The PDK used here is ASAP7 with modified .lib files: the timing, capacitance and power values were changed, while the .lef, .gds and wire RC files are unchanged. All results below are for the modified .lib, and differ from what the original PDK gives.

[src/rtl/rf_writeback_ctrl.sv]
// Register-file write-side controller: two-producer arbitration, in-order
// write buffer, one write per clock, and forwarding lookup over pending writes.
module rf_writeback_ctrl #(
  parameter int DEPTH = 4,
  parameter int DW    = 32
) (
  input  logic                         Clk,
  input  logic                         Rst_n,
  input  logic                         mem_valid,
  output logic                         mem_ready,
  input  logic [3:0]                   mem_rd,
  input  logic [DW-1:0]                mem_data,
  input  logic                         alu_valid,
  output logic                         alu_ready,
  input  logic [3:0]                   alu_rd,
  input  logic [DW-1:0]                alu_data,
  input  logic                         wb_stall,
  output logic [3:0]                   RW,
  output logic [DW-1:0]                PW,
  output logic                         LE,
  input  logic [3:0]                   lk_addr,
  output logic                         lk_hit,
  output logic [DW-1:0]                lk_data,
  output logic [$clog2(DEPTH+1)-1:0]   count,
  output logic                         drop_r15
);

  localparam int AW = $clog2(DEPTH);
  localparam int CW = $clog2(DEPTH+1);

  typedef struct packed {
    logic [3:0]    rd;
    logic [DW-1:0] data;
  } wb_ent_t;

  wb_ent_t        ent_q [DEPTH];
  logic [AW-1:0]  rd_ptr_q, rd_ptr_d;
  logic [AW-1:0]  wr_ptr_q, wr_ptr_d;
  logic [CW-1:0]  cnt_q, cnt_d;
  logic           drop_q, drop_d;

  logic           full, acc_mem, acc_alu, acc;
  logic           push, nonempty;
  wb_ent_t        enq, head;
  logic [AW-1:0]  idx;

  always_comb begin
    full      = (cnt_q == CW'(DEPTH));
    mem_ready = !full;
    alu_ready = !full && !mem_valid;
    acc_mem   = mem_valid && mem_ready;
    acc_alu   = alu_valid && alu_ready;
    acc       = acc_mem || acc_alu;
    enq       = acc_mem ? {mem_rd, mem_data} : {alu_rd, alu_data};
    // R15 is the PC: handshake completes but nothing is buffered
    push      = acc && (enq.rd != 4'hF);
    drop_d    = acc && (enq.rd == 4'hF);
    nonempty  = (cnt_q != '0);
    LE        = nonempty && !wb_stall;
    head      = ent_q[rd_ptr_q];
    RW        = nonempty ? head.rd : 4'h0;
    PW        = nonempty ? head.data : '0;
    rd_ptr_d  = LE ? rd_ptr_q + AW'(1) : rd_ptr_q;
    wr_ptr_d  = push ? wr_ptr_q + AW'(1) : wr_ptr_q;
    cnt_d     = cnt_q + CW'(push) - CW'(LE);
  end

  // Scan oldest to youngest so the youngest match wins
  always_comb begin
    lk_hit  = 1'b0;
    lk_data = '0;
    idx     = '0;
    for (int k = 0; k < DEPTH; k++) begin
      idx = rd_ptr_q + AW'(k);
      if ((CW'(k) < cnt_q) && (ent_q[idx].rd == lk_addr) &&
          (lk_addr != 4'hF)) begin
        lk_hit  = 1'b1;
        lk_data = ent_q[idx].data;
      end
    end
  end

  always_ff @(posedge Clk or negedge Rst_n) begin
    if (!Rst_n) begin
      rd_ptr_q <= '0;
      wr_ptr_q <= '0;
      cnt_q    <= '0;
      drop_q   <= 1'b0;
    end else begin
      rd_ptr_q <= rd_ptr_d;
      wr_ptr_q <= wr_ptr_d;
      cnt_q    <= cnt_d;
      drop_q   <= drop_d;
    end
  end

  always_ff @(posedge Clk) begin
    if (push) ent_q[wr_ptr_q] <= enq;
  end

  assign count    = cnt_q;
  assign drop_r15 = drop_q;

endmodule
[config.mk]
export PLATFORM = asap7
export DESIGN_NAME = rf_writeback_ctrl
export DESIGN_NICKNAME = d
export VERILOG_FILES = /design/src/rtl/rf_writeback_ctrl.sv
export SDC_FILE = /design/constraint.sdc
export NUM_CORES = 1
export LEC_CHECK = 0
export BC_NLDM_LIB_FILES = /design/modified/asap7sc7p5t_AO_RVT_FF_nldm_211120.lib /design/modified/asap7sc7p5t_INVBUF_RVT_FF_nldm_220122.lib /design/modified/asap7sc7p5t_OA_RVT_FF_nldm_211120.lib /design/modified/asap7sc7p5t_SIMPLE_RVT_FF_nldm_211120.lib /design/modified/asap7sc7p5t_SEQ_RVT_FF_nldm_220123.lib
export BUFFER_PORTS_ARGS = -buffer_cell BUFx2_ASAP7_75t_R
export CAP_MARGIN = 5
export CORE_MARGIN = 1.5
export CORE_UTILIZATION = 40
export CORNER = BC
export CTS_BUF_LIST = BUFx16f_ASAP7_75t_R
export DETAILED_ROUTE_END_ITERATION = 10
export GPL_TIMING_DRIVEN = 0
export PLACE_DENSITY = 0.69
export SLEW_MARGIN = 40
export SYNTH_ARGS = -nofsm -noshare
export SYNTH_HDL_FRONTEND = slang
export SYNTH_SLANG_ARGS = --single-unit
[constraint.sdc]
# times in ps, capacitances in fF
create_clock -name Clk -period 1140 [get_ports Clk]
set_input_delay 171 -clock Clk [delete_from_list [all_inputs] [get_ports Clk]]
set_output_delay 171 -clock Clk [all_outputs]
set_load 10 [all_outputs]
[asap7_excerpts/config.mk]
# From asap7/config.mk (excerpt)
# A value set with ?= is a default, which the design's own settings replace.
export DONT_USE_CELLS          = *x1p*_ASAP7* *xp*_ASAP7*
export DONT_USE_CELLS          += SDF* ICG*
export IO_PLACER_H             ?= M4
export IO_PLACER_V             ?= M5
export PLACE_DENSITY ?= 0.60
export MIN_ROUTING_LAYER       ?= M2
export MIN_CLK_ROUTING_LAYER   ?= M4
export MAX_ROUTING_LAYER       ?= M7
[asap7_excerpts/tech.lef]
# From asap7/lef/asap7_tech_1x_201209.lef (excerpt)
LAYER M2
  TYPE ROUTING ;
  DIRECTION HORIZONTAL ;
  WIDTH 0.018 ;
  PITCH 0.045 0.036 ;
END M2
LAYER M3
  TYPE ROUTING ;
  DIRECTION VERTICAL ;
  PITCH 0.036 ;
  WIDTH 0.018 ;
END M3
LAYER M4
  TYPE ROUTING ;
  DIRECTION HORIZONTAL ;
  PITCH 0.048 ;
  WIDTH 0.024 ;
END M4
LAYER M5
  TYPE ROUTING ;
  DIRECTION VERTICAL ;
  PITCH 0.048 ;
  WIDTH 0.024 ;
END M5
LAYER M6
  TYPE ROUTING ;
  DIRECTION HORIZONTAL ;
  PITCH 0.064 ;
  WIDTH 0.032 ;
END M6
LAYER M7
  TYPE ROUTING ;
  DIRECTION VERTICAL ;
  PITCH 0.064 ;
  WIDTH 0.032 ;
  TYPE ROUTING ;
  DIRECTION VERTICAL ;
END M7
# From asap7/lef/asap7sc7p5t_28_R_1x_220121a.lef (excerpt)
SITE asap7sc7p5t
  CLASS CORE ;
  SIZE 0.054 BY 0.270 ;
END asap7sc7p5t
[asap7_excerpts/setRC.tcl]
# From asap7/setRC.tcl (excerpt)
# Resistance in kohm and capacitance in fF, per um of wire. Final timing uses extracted values instead.
set_layer_rc -layer M2 -resistance 4.62311E-02 -capacitance 1.84542E-01
set_layer_rc -layer M3 -resistance 3.63251E-02 -capacitance 1.53955E-01
set_layer_rc -layer M4 -resistance 2.03083E-02 -capacitance 1.89434E-01
set_layer_rc -layer M5 -resistance 1.93005E-02 -capacitance 1.71593E-01
set_layer_rc -layer M6 -resistance 1.18619E-02 -capacitance 1.76146E-01
set_layer_rc -layer M7 -resistance 1.25311E-02 -capacitance 1.47030E-01
set_wire_rc -signal -resistance 3.23151E-02 -capacitance 1.73323E-01
set_wire_rc -clock -resistance 5.13971E-02 -capacitance 1.44549E-01
[asap7_excerpts/modified/cells.lib]
/* Modified .lib (not the original ASAP7 values) */
/* Excerpt of the modified library that the flow read. It holds, for a selection of cell families,
   the type with the most total area after synthesis. Some cells of the worst setup path after
   layout are included. Some of that path's arcs have their delay table, with only the index points
   near the path's slews and loads. Of an arc's conditions, only those that set its delay on the
   path are kept. The other tables are samples, cut to their first index points. Units and nominal
   conditions, the same in each file, are given once. Other cells, attributes and tables are
   omitted. */
/* /design/modified/asap7sc7p5t_AO_RVT_FF_nldm_211120.lib (modified) */
library (asap7sc7p5t_AO_RVT_FF_nldm_211120) {
  delay_model : table_lookup;
  capacitive_load_unit (1,ff);
  leakage_power_unit : "1pW";
  time_unit : "1ps";
  voltage_unit : "1V";
  nom_voltage : 0.77;
  lu_table_template (delay_template_7x7_x1) {
    variable_1 : input_net_transition;
    variable_2 : total_output_net_capacitance;
  }
  power_lut_template (power_template_7x7_x1) {
    variable_1 : input_transition_time;
    variable_2 : total_output_net_capacitance;
  }
  cell (AO22x2_ASAP7_75t_R) {
    area : 0.1458;
    pin (Y) {
      direction : output;
      function : "(A1 * A2) + (B1 * B2)";
      max_capacitance : 92.16;
      timing () {
        related_pin : "B1";
        timing_sense : positive_unate;
        timing_type : combinational;
        when : "(!A1 * A2 * B2)";
        cell_fall (delay_template_7x7_x1) {
          index_1 ("10, 20");
          index_2 ("1.44, 2.88");
          values ( \
            "27.5472, 30.9797", \
            "31.8919, 35.3018" \
          );
        }
      }
    }
    pin (A1) {
      direction : input;
      capacitance : 0.61852;
      rise_capacitance : 0.61852;
      fall_capacitance : 0.618135;
    }
    pin (A2) {
      direction : input;
      capacitance : 0.672238;
      rise_capacitance : 0.664206;
      fall_capacitance : 0.672238;
    }
    pin (B1) {
      direction : input;
      capacitance : 0.658131;
      rise_capacitance : 0.658131;
      fall_capacitance : 0.649984;
    }
    pin (B2) {
      direction : input;
      capacitance : 0.700667;
      rise_capacitance : 0.700667;
      fall_capacitance : 0.700628;
    }
  }
  cell (AOI21x1_ASAP7_75t_R) {
    area : 0.11664;
    leakage_power () {
      value : 88.8719;
    }
    pin (Y) {
      direction : output;
      function : "(!A1 * !B) + (!A2 * !B)";
      max_capacitance : 23.04;
      internal_power () {
        related_pin : "B";
        when : "(!A1 * !A2)";
        rise_power (power_template_7x7_x1) {
          index_1 ("5, 10");
          index_2 ("0.36, 0.72, 1.44");
          values ( \
            "0.266336, 0.270257, 0.274333", \
            "0.261854, 0.264029, 0.267867" \
          );
        }
      }
    }
    pin (A1) {
      direction : input;
      capacitance : 1.33897;
      rise_capacitance : 1.32114;
      fall_capacitance : 1.33897;
    }
    pin (A2) {
      direction : input;
      capacitance : 1.17695;
      rise_capacitance : 1.17595;
      fall_capacitance : 1.17695;
    }
    pin (B) {
      direction : input;
      capacitance : 1.34095;
      rise_capacitance : 1.34095;
      fall_capacitance : 1.33826;
    }
  }
}
/* /design/modified/asap7sc7p5t_INVBUF_RVT_FF_nldm_220122.lib (modified) */
library (asap7sc7p5t_INVBUF_RVT_FF_nldm_211120) {
  lu_table_template (delay_template_7x7_x1) {
    variable_1 : input_net_transition;
    variable_2 : total_output_net_capacitance;
  }
  cell (BUFx2_ASAP7_75t_R) {
    area : 0.0729;
    leakage_power () {
      value : 78.2807;
    }
    pin (Y) {
      direction : output;
      function : "A";
      max_capacitance : 92.16;
    }
    pin (A) {
      direction : input;
      capacitance : 0.663598;
      rise_capacitance : 0.663598;
      fall_capacitance : 0.663212;
    }
  }
  cell (BUFx6f_ASAP7_75t_R) {
    area : 0.1458;
    pin (Y) {
      direction : output;
      function : "A";
      max_capacitance : 184.32;
      timing () {
        related_pin : "A";
        timing_sense : positive_unate;
        timing_type : combinational;
        cell_fall (delay_template_7x7_x1) {
          index_1 ("5, 10, 20, 40, 80, 160");
          index_2 ("11.52, 23.04");
          values ( \
            "21.3248, 27.7911", \
            "23.6009, 30.0541", \
            "27.6574, 34.1071", \
            "33.8166, 40.4054", \
            "42.5378, 49.3571", \
            "54.6742, 61.7829" \
          );
        }
      }
    }
    pin (A) {
      direction : input;
      capacitance : 1.53313;
      rise_capacitance : 1.53313;
      fall_capacitance : 1.52906;
    }
  }
  cell (INVx1_ASAP7_75t_R) {
    area : 0.04374;
    leakage_power () {
      value : 39.4656;
    }
    pin (Y) {
      direction : output;
      function : "!A";
      max_capacitance : 46.08;
      timing () {
        related_pin : "A";
        timing_sense : negative_unate;
        timing_type : combinational;
        cell_rise (delay_template_7x7_x1) {
          index_1 ("5, 10, 20");
          index_2 ("0.72, 1.44, 2.88");
          values ( \
            "7.31025, 10.0899, 15.5328", \
            "9.39056, 12.4568, 17.8752", \
            "12.3346, 16.4075, 22.8255" \
          );
        }
      }
    }
    pin (A) {
      direction : input;
      capacitance : 0.799948;
      rise_capacitance : 0.799903;
      fall_capacitance : 0.799948;
    }
  }
}
/* /design/modified/asap7sc7p5t_OA_RVT_FF_nldm_211120.lib (modified) */
library (asap7sc7p5t_OA_RVT_FF_nldm_211120) {
  lu_table_template (delay_template_7x7_x1) {
    variable_1 : input_net_transition;
    variable_2 : total_output_net_capacitance;
  }
  power_lut_template (power_template_7x7_x1) {
    variable_1 : input_transition_time;
    variable_2 : total_output_net_capacitance;
  }
  cell (OA211x2_ASAP7_75t_R) {
    area : 0.11664;
    leakage_power () {
      value : 119.758;
    }
    pin (Y) {
      direction : output;
      function : "(A1 * B * C) + (A2 * B * C)";
      max_capacitance : 92.16;
      timing () {
        related_pin : "B";
        timing_sense : positive_unate;
        timing_type : combinational;
        when : "(A1 * A2 * C)";
        cell_fall (delay_template_7x7_x1) {
          index_1 ("10, 20");
          index_2 ("1.44, 2.88");
          values ( \
            "31.2277, 34.5346", \
            "34.8245, 38.1362" \
          );
        }
      }
      internal_power () {
        related_pin : "C";
        when : "(!A1 * A2 * B)";
        rise_power (power_template_7x7_x1) {
          index_1 ("5, 10, 20");
          index_2 ("1.44, 2.88, 5.76");
          values ( \
            "0.142704, 0.146434, 0.152176", \
            "0.141381, 0.144985, 0.150776", \
            "0.139738, 0.142783, 0.144559" \
          );
        }
      }
    }
    pin (A1) {
      direction : input;
      capacitance : 0.573636;
      rise_capacitance : 0.568837;
      fall_capacitance : 0.573636;
    }
    pin (A2) {
      direction : input;
      capacitance : 0.604644;
      rise_capacitance : 0.604271;
      fall_capacitance : 0.604644;
    }
    pin (B) {
      direction : input;
      capacitance : 0.463238;
      rise_capacitance : 0.463238;
      fall_capacitance : 0.456108;
    }
    pin (C) {
      direction : input;
      capacitance : 0.474097;
      rise_capacitance : 0.474097;
      fall_capacitance : 0.465491;
    }
  }
  cell (OA22x2_ASAP7_75t_R) {
    area : 0.1458;
    pin (Y) {
      direction : output;
      function : "(A1 * B1) + (A1 * B2) + (A2 * B1) + (A2 * B2)";
      max_capacitance : 92.16;
      timing () {
        related_pin : "A1";
        timing_sense : positive_unate;
        timing_type : combinational;
        when : "(!A2 * B1 * !B2)";
        cell_fall (delay_template_7x7_x1) {
          index_1 ("10, 20");
          index_2 ("1.44, 2.88");
          values ( \
            "21.5136, 24.5148", \
            "24.0667, 27.0639" \
          );
        }
      }
    }
    pin (A1) {
      direction : input;
      capacitance : 0.647463;
      rise_capacitance : 0.639359;
      fall_capacitance : 0.647463;
    }
    pin (A2) {
      direction : input;
      capacitance : 0.688566;
      rise_capacitance : 0.688245;
      fall_capacitance : 0.688566;
    }
    pin (B1) {
      direction : input;
      capacitance : 0.596995;
      rise_capacitance : 0.596995;
      fall_capacitance : 0.596629;
    }
    pin (B2) {
      direction : input;
      capacitance : 0.655298;
      rise_capacitance : 0.655298;
      fall_capacitance : 0.648318;
    }
  }
}
/* /design/modified/asap7sc7p5t_SIMPLE_RVT_FF_nldm_211120.lib (modified) */
library (asap7sc7p5t_SIMPLE_RVT_FF_nldm_250407) {
  lu_table_template (delay_template_7x7) {
    variable_1 : input_net_transition;
    variable_2 : total_output_net_capacitance;
  }
  cell (AND3x1_ASAP7_75t_R) {
    area : 0.08748;
    cell_leakage_power : 53.5203;
    leakage_power () {
      value : 53.5203;
    }
    pin (Y) {
      direction : output;
      function : "(A * B * C)";
      max_capacitance : 46.08;
    }
    pin (A) {
      direction : input;
      capacitance : 0.914651;
      rise_capacitance : 0.913391;
      fall_capacitance : 0.914651;
    }
    pin (B) {
      direction : input;
      capacitance : 0.857426;
      rise_capacitance : 0.857426;
      fall_capacitance : 0.841786;
    }
    pin (C) {
      direction : input;
      capacitance : 0.903584;
      rise_capacitance : 0.903584;
      fall_capacitance : 0.886869;
    }
  }
  cell (AND3x2_ASAP7_75t_R) {
    area : 0.10206;
    pin (Y) {
      direction : output;
      function : "(A * B * C)";
      max_capacitance : 92.16;
      timing () {
        related_pin : "B";
        timing_sense : positive_unate;
        timing_type : combinational;
        cell_fall (delay_template_7x7) {
          index_1 ("20, 40");
          index_2 ("1.44, 2.88");
          values ( \
            "21.3286, 23.9535", \
            "26.7589, 29.5185" \
          );
        }
      }
    }
    pin (A) {
      direction : input;
      capacitance : 0.915776;
      rise_capacitance : 0.914571;
      fall_capacitance : 0.915776;
    }
    pin (B) {
      direction : input;
      capacitance : 0.857269;
      rise_capacitance : 0.857269;
      fall_capacitance : 0.84189;
    }
    pin (C) {
      direction : input;
      capacitance : 0.903725;
      rise_capacitance : 0.903725;
      fall_capacitance : 0.887146;
    }
  }
  cell (FAx1_ASAP7_75t_R) {
    area : 0.20412;
    cell_leakage_power : 93.0752;
    leakage_power () {
      value : 93.0752;
    }
    pin (CON) {
      direction : output;
      function : "(!A * !B) + (!A * !CI) + (!B * !CI)";
      max_capacitance : 46.08;
      timing () {
        related_pin : "A";
        timing_sense : negative_unate;
        timing_type : combinational;
        cell_rise (delay_template_7x7) {
          index_1 ("5, 10, 20");
          index_2 ("0.72, 1.44, 2.88");
          values ( \
            "16.4339, 20.8564, 29.6042", \
            "18.0185, 22.4558, 31.2295", \
            "20.917, 25.3541, 34.15" \
          );
        }
      }
    }
    pin (SN) {
      direction : output;
      function : "(A * B * !CI) + (A * !B * CI) + (!A * B * CI) + (!A * !B * !CI)";
      max_capacitance : 46.08;
    }
    pin (A) {
      direction : input;
      capacitance : 2.28847;
      rise_capacitance : 2.28847;
      fall_capacitance : 2.28637;
    }
    pin (B) {
      direction : input;
      capacitance : 2.51102;
      rise_capacitance : 2.50736;
      fall_capacitance : 2.51102;
    }
    pin (CI) {
      direction : input;
      capacitance : 1.84944;
      rise_capacitance : 1.84692;
      fall_capacitance : 1.84944;
    }
  }
  cell (NAND2x1_ASAP7_75t_R) {
    area : 0.08748;
    cell_leakage_power : 71.5623;
    leakage_power () {
      value : 71.5623;
    }
    pin (Y) {
      direction : output;
      function : "(!A) + (!B)";
      max_capacitance : 46.08;
      timing () {
        related_pin : "A";
        timing_sense : negative_unate;
        timing_type : combinational;
        cell_rise (delay_template_7x7) {
          index_1 ("5, 10, 20");
          index_2 ("0.72, 1.44, 2.88");
          values ( \
            "9.61613, 12.0989, 16.9251", \
            "11.6485, 14.1462, 19.0052", \
            "15.2449, 18.2167, 23.2674" \
          );
        }
      }
    }
    pin (A) {
      direction : input;
      capacitance : 1.14372;
      rise_capacitance : 1.14372;
      fall_capacitance : 1.10803;
    }
    pin (B) {
      direction : input;
      capacitance : 1.14538;
      rise_capacitance : 1.14368;
      fall_capacitance : 1.14538;
    }
  }
  cell (NOR3x1_ASAP7_75t_R) {
    area : 0.16038;
    cell_leakage_power : 50.911;
    leakage_power () {
      value : 50.911;
    }
    pin (Y) {
      direction : output;
      function : "(!A * !B * !C)";
      max_capacitance : 46.08;
      timing () {
        related_pin : "A";
        timing_sense : negative_unate;
        timing_type : combinational;
        cell_rise (delay_template_7x7) {
          index_1 ("5, 10");
          index_2 ("0.72, 1.44, 2.88");
          values ( \
            "7.00754, 9.16357, 13.3084", \
            "8.43075, 10.6157, 14.7722" \
          );
        }
      }
    }
    pin (A) {
      direction : input;
      capacitance : 1.66487;
      rise_capacitance : 1.66487;
      fall_capacitance : 1.6594;
    }
    pin (B) {
      direction : input;
      capacitance : 1.61993;
      rise_capacitance : 1.56278;
      fall_capacitance : 1.61993;
    }
    pin (C) {
      direction : input;
      capacitance : 1.57435;
      rise_capacitance : 1.51098;
      fall_capacitance : 1.57435;
    }
  }
  cell (OR4x1_ASAP7_75t_R) {
    area : 0.10206;
    cell_leakage_power : 75.802;
    leakage_power () {
      value : 75.802;
    }
    pin (Y) {
      direction : output;
      function : "(A) + (B) + (C) + (D)";
      max_capacitance : 46.08;
      timing () {
        related_pin : "C";
        timing_sense : positive_unate;
        timing_type : combinational;
        cell_fall (delay_template_7x7) {
          index_1 ("10, 20, 40");
          index_2 ("0.72, 1.44, 2.88");
          values ( \
            "37.5614, 41.7216, 48.5506", \
            "40.1235, 44.2785, 51.108", \
            "44.4376, 48.7496, 55.6646" \
          );
        }
      }
    }
    pin (A) {
      direction : input;
      capacitance : 0.952549;
      rise_capacitance : 0.952549;
      fall_capacitance : 0.950301;
    }
    pin (B) {
      direction : input;
      capacitance : 0.889785;
      rise_capacitance : 0.873109;
      fall_capacitance : 0.889785;
    }
    pin (C) {
      direction : input;
      capacitance : 0.887884;
      rise_capacitance : 0.869516;
      fall_capacitance : 0.887884;
    }
    pin (D) {
      direction : input;
      capacitance : 0.914142;
      rise_capacitance : 0.894172;
      fall_capacitance : 0.914142;
    }
  }
  cell (OR5x2_ASAP7_75t_R) {
    area : 0.13122;
    pin (Y) {
      direction : output;
      function : "(A) + (B) + (C) + (D) + (E)";
      max_capacitance : 92.16;
      timing () {
        related_pin : "E";
        timing_sense : positive_unate;
        timing_type : combinational;
        cell_fall (delay_template_7x7) {
          index_1 ("10, 20, 40");
          index_2 ("5.76, 11.52");
          values ( \
            "70.9505, 84.354", \
            "73.044, 86.4451", \
            "76.5906, 89.9982" \
          );
        }
      }
    }
    pin (A) {
      direction : input;
      capacitance : 0.822531;
      rise_capacitance : 0.822531;
      fall_capacitance : 0.820355;
    }
    pin (B) {
      direction : input;
      capacitance : 0.757687;
      rise_capacitance : 0.741205;
      fall_capacitance : 0.757687;
    }
    pin (C) {
      direction : input;
      capacitance : 0.754803;
      rise_capacitance : 0.737319;
      fall_capacitance : 0.754803;
    }
    pin (D) {
      direction : input;
      capacitance : 0.754623;
      rise_capacitance : 0.736053;
      fall_capacitance : 0.754623;
    }
    pin (E) {
      direction : input;
      capacitance : 0.815484;
      rise_capacitance : 0.795847;
      fall_capacitance : 0.815484;
    }
  }
  cell (TIEHIx1_ASAP7_75t_R) {
    area : 0.04374;
    cell_leakage_power : 0.605392;
    leakage_power () {
      value : 0.605392;
    }
    pin (H) {
      direction : output;
      function : "1";
    }
  }
  cell (XNOR2x2_ASAP7_75t_R) {
    area : 0.16038;
    cell_leakage_power : 149.734;
    leakage_power () {
      value : 149.734;
    }
    pin (Y) {
      direction : output;
      function : "(A * B) + (!A * !B)";
      max_capacitance : 92.16;
      timing () {
        related_pin : "A";
        timing_sense : non_unate;
        timing_type : combinational;
        cell_rise (delay_template_7x7) {
          index_1 ("5, 10, 20");
          index_2 ("1.44, 2.88");
          values ( \
            "17.625, 19.5523", \
            "18.6071, 20.539", \
            "20.326, 22.2554" \
          );
        }
      }
    }
    pin (A) {
      direction : input;
      capacitance : 1.14717;
      rise_capacitance : 1.14038;
      fall_capacitance : 1.14717;
    }
    pin (B) {
      direction : input;
      capacitance : 1.0752;
      rise_capacitance : 1.0752;
      fall_capacitance : 0.97331;
    }
  }
}
/* /design/modified/asap7sc7p5t_SEQ_RVT_FF_nldm_220123.lib (modified) */
library (asap7sc7p5t_SEQ_RVT_FF_nldm_220123) {
  lu_table_template (delay_template_7x7) {
    variable_1 : input_net_transition;
    variable_2 : total_output_net_capacitance;
  }
  power_lut_template (passive_power_template_7x1) {
    variable_1 : input_transition_time;
  }
  cell (DFFHQNx1_ASAP7_75t_R) {
    area : 0.2916;
    leakage_power () {
      value : 123.572;
    }
    pin (QN) {
      direction : output;
      function : "IQN";
      max_capacitance : 46.08;
      timing () {
        related_pin : "CLK";
        timing_sense : non_unate;
        timing_type : rising_edge;
        cell_rise (delay_template_7x7) {
          index_1 ("5, 10, 20");
          index_2 ("0.72, 1.44");
          values ( \
            "32.0672, 35.2319", \
            "33.5614, 36.6883", \
            "35.9971, 39.1638" \
          );
        }
      }
    }
    pin (CLK) {
      direction : input;
      capacitance : 0.51679;
      rise_capacitance : 0.512275;
      fall_capacitance : 0.51679;
      internal_power () {
        when : "(!D * !QN)";
        fall_power (passive_power_template_7x1) {
          index_1 ("5, 10, 20");
          values ( \
            "0.525555, 0.521313, 0.517537" \
          );
        }
      }
    }
    pin (D) {
      direction : input;
      capacitance : 0.615136;
      rise_capacitance : 0.615136;
      fall_capacitance : 0.613063;
    }
    ff (IQN,IQNN) {
      clocked_on : "CLK";
      next_state : "!D";
    }
  }
}
(results with the modified .lib)
== Use of the excerpt's cells after synthesis ==
{| class="wikitable"
|+ Cells by type
! library cell !! count !! area of all instances (µm²)
|-
| DFFHQNx1 || 144 || 41.990
|-
| AOI21x1 || 197 || 22.978
|-
| OA211x2 || 182 || 21.228
|-
| AND3x1 || 136 || 11.897
|-
| NAND2x1 || 126 || 11.022
|-
| BUFx2 || 127 || 9.258
|-
| OA22x2 || 33 || 4.811
|-
| INVx1 || 92 || 4.024
|-
| OR4x1 || 33 || 3.368
|-
| XNOR2x2 || 17 || 2.726
|-
| BUFx6f || 8 || 1.166
|-
| NOR3x1 || 5 || 0.802
|-
| FAx1 || 1 || 0.204
|-
| AO22x2 || 1 || 0.146
|-
| OR5x2 || 1 || 0.131
|-
| AND3x2 || 1 || 0.102
|-
| TIEHIx1 || 1 || 0.044
|-
| other types (26) || 472 || 47.443
|-
| all cells || 1,577 || 183.344
|}

== Slew, load and delay along the final worst setup path ==
Extracted parasitics: loads include the wires, and delays are computed at the effective capacitance, not at the whole load.

* Kind: input -> output
* Input arrival: 171.0 ps

{| class="wikitable"
|+ Arc by arc
! library cell !! timing arc !! edge in and out !! input wire delay (ps) !! input transition (ps) !! load capacitance (fF) !! arc delay (ps)
|-
| BUFx6f || A -> Y || fall -> fall || 0.2 || 0.6 || 11.79 || 17.8
|-
| AND3x2 || B -> Y || fall -> fall || 1.3 || 20.1 || 2.13 || 22.6
|-
| AO22x2 || B1 -> Y || fall -> fall || 0.1 || 10.5 || 2.81 || 30.9
|-
| AO221x1 || C -> Y || fall -> fall || 0.2 || 17.2 || 1.59 || 36.3
|-
| OR5x2 || E -> Y || fall -> fall || 0.3 || 18.0 || 10.86 || 82.3
|-
| BUFx6f || A -> Y || fall -> fall || 4.1 || 62.1 || 11.89 || 38.1
|-
| OR4x1 || C -> Y || fall -> fall || 2.2 || 22.1 || 0.64 || 40.1
|-
| OA211x2 || B -> Y || fall -> fall || 0.1 || 13.8 || 0.77 || 31.0
|-
| OA22x2 || A1 -> Y || fall -> fall || 0.1 || 10.8 || 1.52 || 21.8
|-
| BUFx2 || A -> Y || fall -> fall || 0.3 || 11.1 || 10.40 || 35.2
|}

* Data arrival time: 537.0 ps
* Required time: 969.0 ps
* Slack: 432.0 ps

(results with the modified .lib)
==> flow_summary.yaml <==
routing:
  drc: 0
  dr.pass1.iters: 4
  postRouteAntennaNets: 0
  vias: 16500
  detail_route.wl_per_cell_um: 3.08
  routed_wl_mm: 5.93
  viasPerCell: 8.60
  first_iter_violations: 407
floorplanning:
  core_um2: 450
  rows: 78
  die_w_um: 24.4
  initial_core_util_pct: 40.7
  die-area_um2: 596
  pin_count: 157
  die_h_um: 24.4
sta:
  fin_crit_sh_pct: 62.1
  setup_viol: 0
  finClkSkew_ps: 9.87
  worstMarginPinSlew_ps: 124
  clock.fmax_mhz: 1410
  rsz0062_at_grt: "false"
  relSlewSlack_pct: 61.2
  period_needed_ps: 708
  slew_viol_final: 0
  finalSetupTns_ps: 0
  hold_viol: 0
final_layout:
  fillers: 2391
  register_area_um2: 45.0
  drive_gt1_share_pct: 46.7
  finalNonFillerCells: 1923
  antenna_cells: 0
  final_area_um2: 206
  area_delta_synth_final_pct: 12.1
  multi_input_area_um2: 120
  nNetsFinal: 1838
grt:
  first_global_vias: 14500
  grt_pass1_wl_mm: 8.53
  grt_max_degree: 17
  grt-ovfl-total: 0
  grt_usage_pct: 11.6
critical_path:
  path_class: "in -> out"
  required_ps: 969
  path_common_cell: "BUFx6f"
  path_buf_inv: 3
  cp_data_arrival_time_ps: 537
  crit_family: "simple AND/OR/NAND/NOR gates"
  crit_chain: "BUFx6f > AND3x2 > AO22x2 > AO221x1 > OR5x2 > BUFx6f > OR4x1 > OA211x2 > OA22x2 > BUFx2"
  worstSetupStartpointType: "primary input"
  critPathMaxFanout: 10
  crit_slowest_cell: "OR5x2"
  setup.worst_path.end_class: "primary output"
  slowest_delay_ps: 82
yosys:
  ys.flop_type: "DFFHQNx1"
  netlist_instances: 1577
  yosysTopAreaCellShare_pct: 22.9
  synth_commonest_cells: "AOI21x1 (197), OA211x2 (182), AO21x1 (150), DFFHQNx1 (144), AND3x1 (136)"
  ys_top_cells_by_area: "DFFHQNx1 (23%), AOI21x1 (13%), OA211x2 (12%)"
  yosys.cell_count.top_type: "AOI21x1"
  netlist_area_um2: 183
  synth_cell_type_count: 43
  syn_avg_cell_area_um2: 0.116
  synth_seq_cells: 152
  yosysWarningCount: 1
  synth_top_area_cell: "DFFHQNx1"
  async_flop_share_pct: 5.26
  synth-seq-area-share_pct: 24.6
placed_design:
  place_area_um2: 199
  portBuffers: 153
  gp_congestion: 0.613
  hpwl_mm: 4.54
  placed_cells: 1893
worst_hold_path:
  hp-class: "reg -> reg"
clock_network:
  root_buffer: "BUFx16f"
  cts_tree: "done"
  cts_setup_buffers: 0
  clock-sinks: 152
  clkSlewWorstSetupHoldPaths_ps: 14
  cts_buffers: 17
  cts_htree_levels: 4
  clk_latency_ps: 69
  cts_resized: 0
  cts_hold_buffers: 0
  clock_path_buffers: 2
outcome:
  outcome: "completed"
flow_run:
  cap_violations: 0
[worst register-to-register path, stage by stage, from the launching register on]
cell and delay, ps:
DFFASRHQNx1 63, INVx1 41, OA31x2 36, BUFx4f 27, NAND2x1 21, AO22x1 40, OA211x2 35, BUFx4f 31
BUFx2 54, AND3x1 31, AOI21x1 13
[registers in the layout (all words and copies together), names as in the netlist]
| signal | cells |
|---|---|
| count | 3 |
| drop_r15 | 1 |
| ent_q | 144 |
| rd_ptr_q | 2 |
| wr_ptr_q | 2 |
[cell type report]
cell class                      count  area share, %
Buffer                            167           6.74
Clock buffer                       17           2.65
Clock inverter                     13          0.376
Inverter                           95           2.04
Multi-Input combinational cell   1162           58.5
Sequential cell                   152           21.9
Tap cell                          156           2.21
Tie cell                            8          0.170
Timing Repair Buffer              153           5.43
[kinds of logic after synthesis]
| kind of cell | Yosys count | synth area share [%] |
|---|---|---|
| AO/OA/AOI/OAI | 708 | 42.5 |
| XOR/XNOR | 17 | 1.49 |
| adder cells (fa/ha/maj) | 1 | 0.111 |
| buffers and inverters | 262 | 9.85 |
| flip-flops | 152 | 24.6 |
| other | 1 | 0.0239 |
| AND/OR/NAND/NOR | 436 | 21.4 |
[cell usage in the layout (no fill, tap or decap), drive strengths merged]
cell / instances
AO22: 4
AO221: 1
OR5: 2
INV: 108
OR3: 11
DFFHQN: 144
OR2: 1
FA: 1
OA21: 128
AOI22: 2
NOR3: 5
OR4: 34
AND5: 2
DFFASRHQN: 8
AND2: 108
NOR2: 7
AOI21: 197
OAI21: 5
NAND2: 127
AND4: 1
NAND3: 1
OA31: 1
OA22: 33
AO21: 150
AO211: 1
XNOR2: 17
TIEHI: 8
AND3: 137
BUF: 337
AOI211: 3
OA211: 182
AO31: 1
[stage by stage]
stage / worst slack, ps / hold WS (ps) / util (%)
after global routing: 426 / 43.5 / 45.6
after floorplan: 484 / 40.7 / -
final: 432 / 42.9 / 45.6
after detailed placement: 434 / 42.3 / 44.3
after CTS: 434 / 42.5 / 45.6
after global placement: 433 / 41.8 / 44.3
[final timing paths]
path,slack [ps],to,depth (start not counted),start
min in group asynchronous,106,count[2],1,Rst_n
worst max-delay path,432,lk_data[10],10,lk_addr[1]
worst min-delay path,43,ent_q[2][23],1,ent_q[2][23]
worst max register to register,728,ent_q[0][31],10,count[1]
worst min register to register,43,ent_q[2][23],1,ent_q[2][23]
max in group asynchronous,1019,wr_ptr_q[1],1,Rst_n
[routing by layer]
metal / track usage [%] / routed length [um] / vias up
M4: 3.28 / 817 / 193
M2: 27.6 / 2140 / 8962
M6: 0 / 12 / 2
M3: 22.8 / 2730 / 1373
M1: - / - / 5998
M5: 2.83 / 220 / 9
M7: 0 / 2 / -
Power is left out: the tool's default activity adds up to more than one toggle a clock period on the data nets, which glitch-free logic cannot reach.
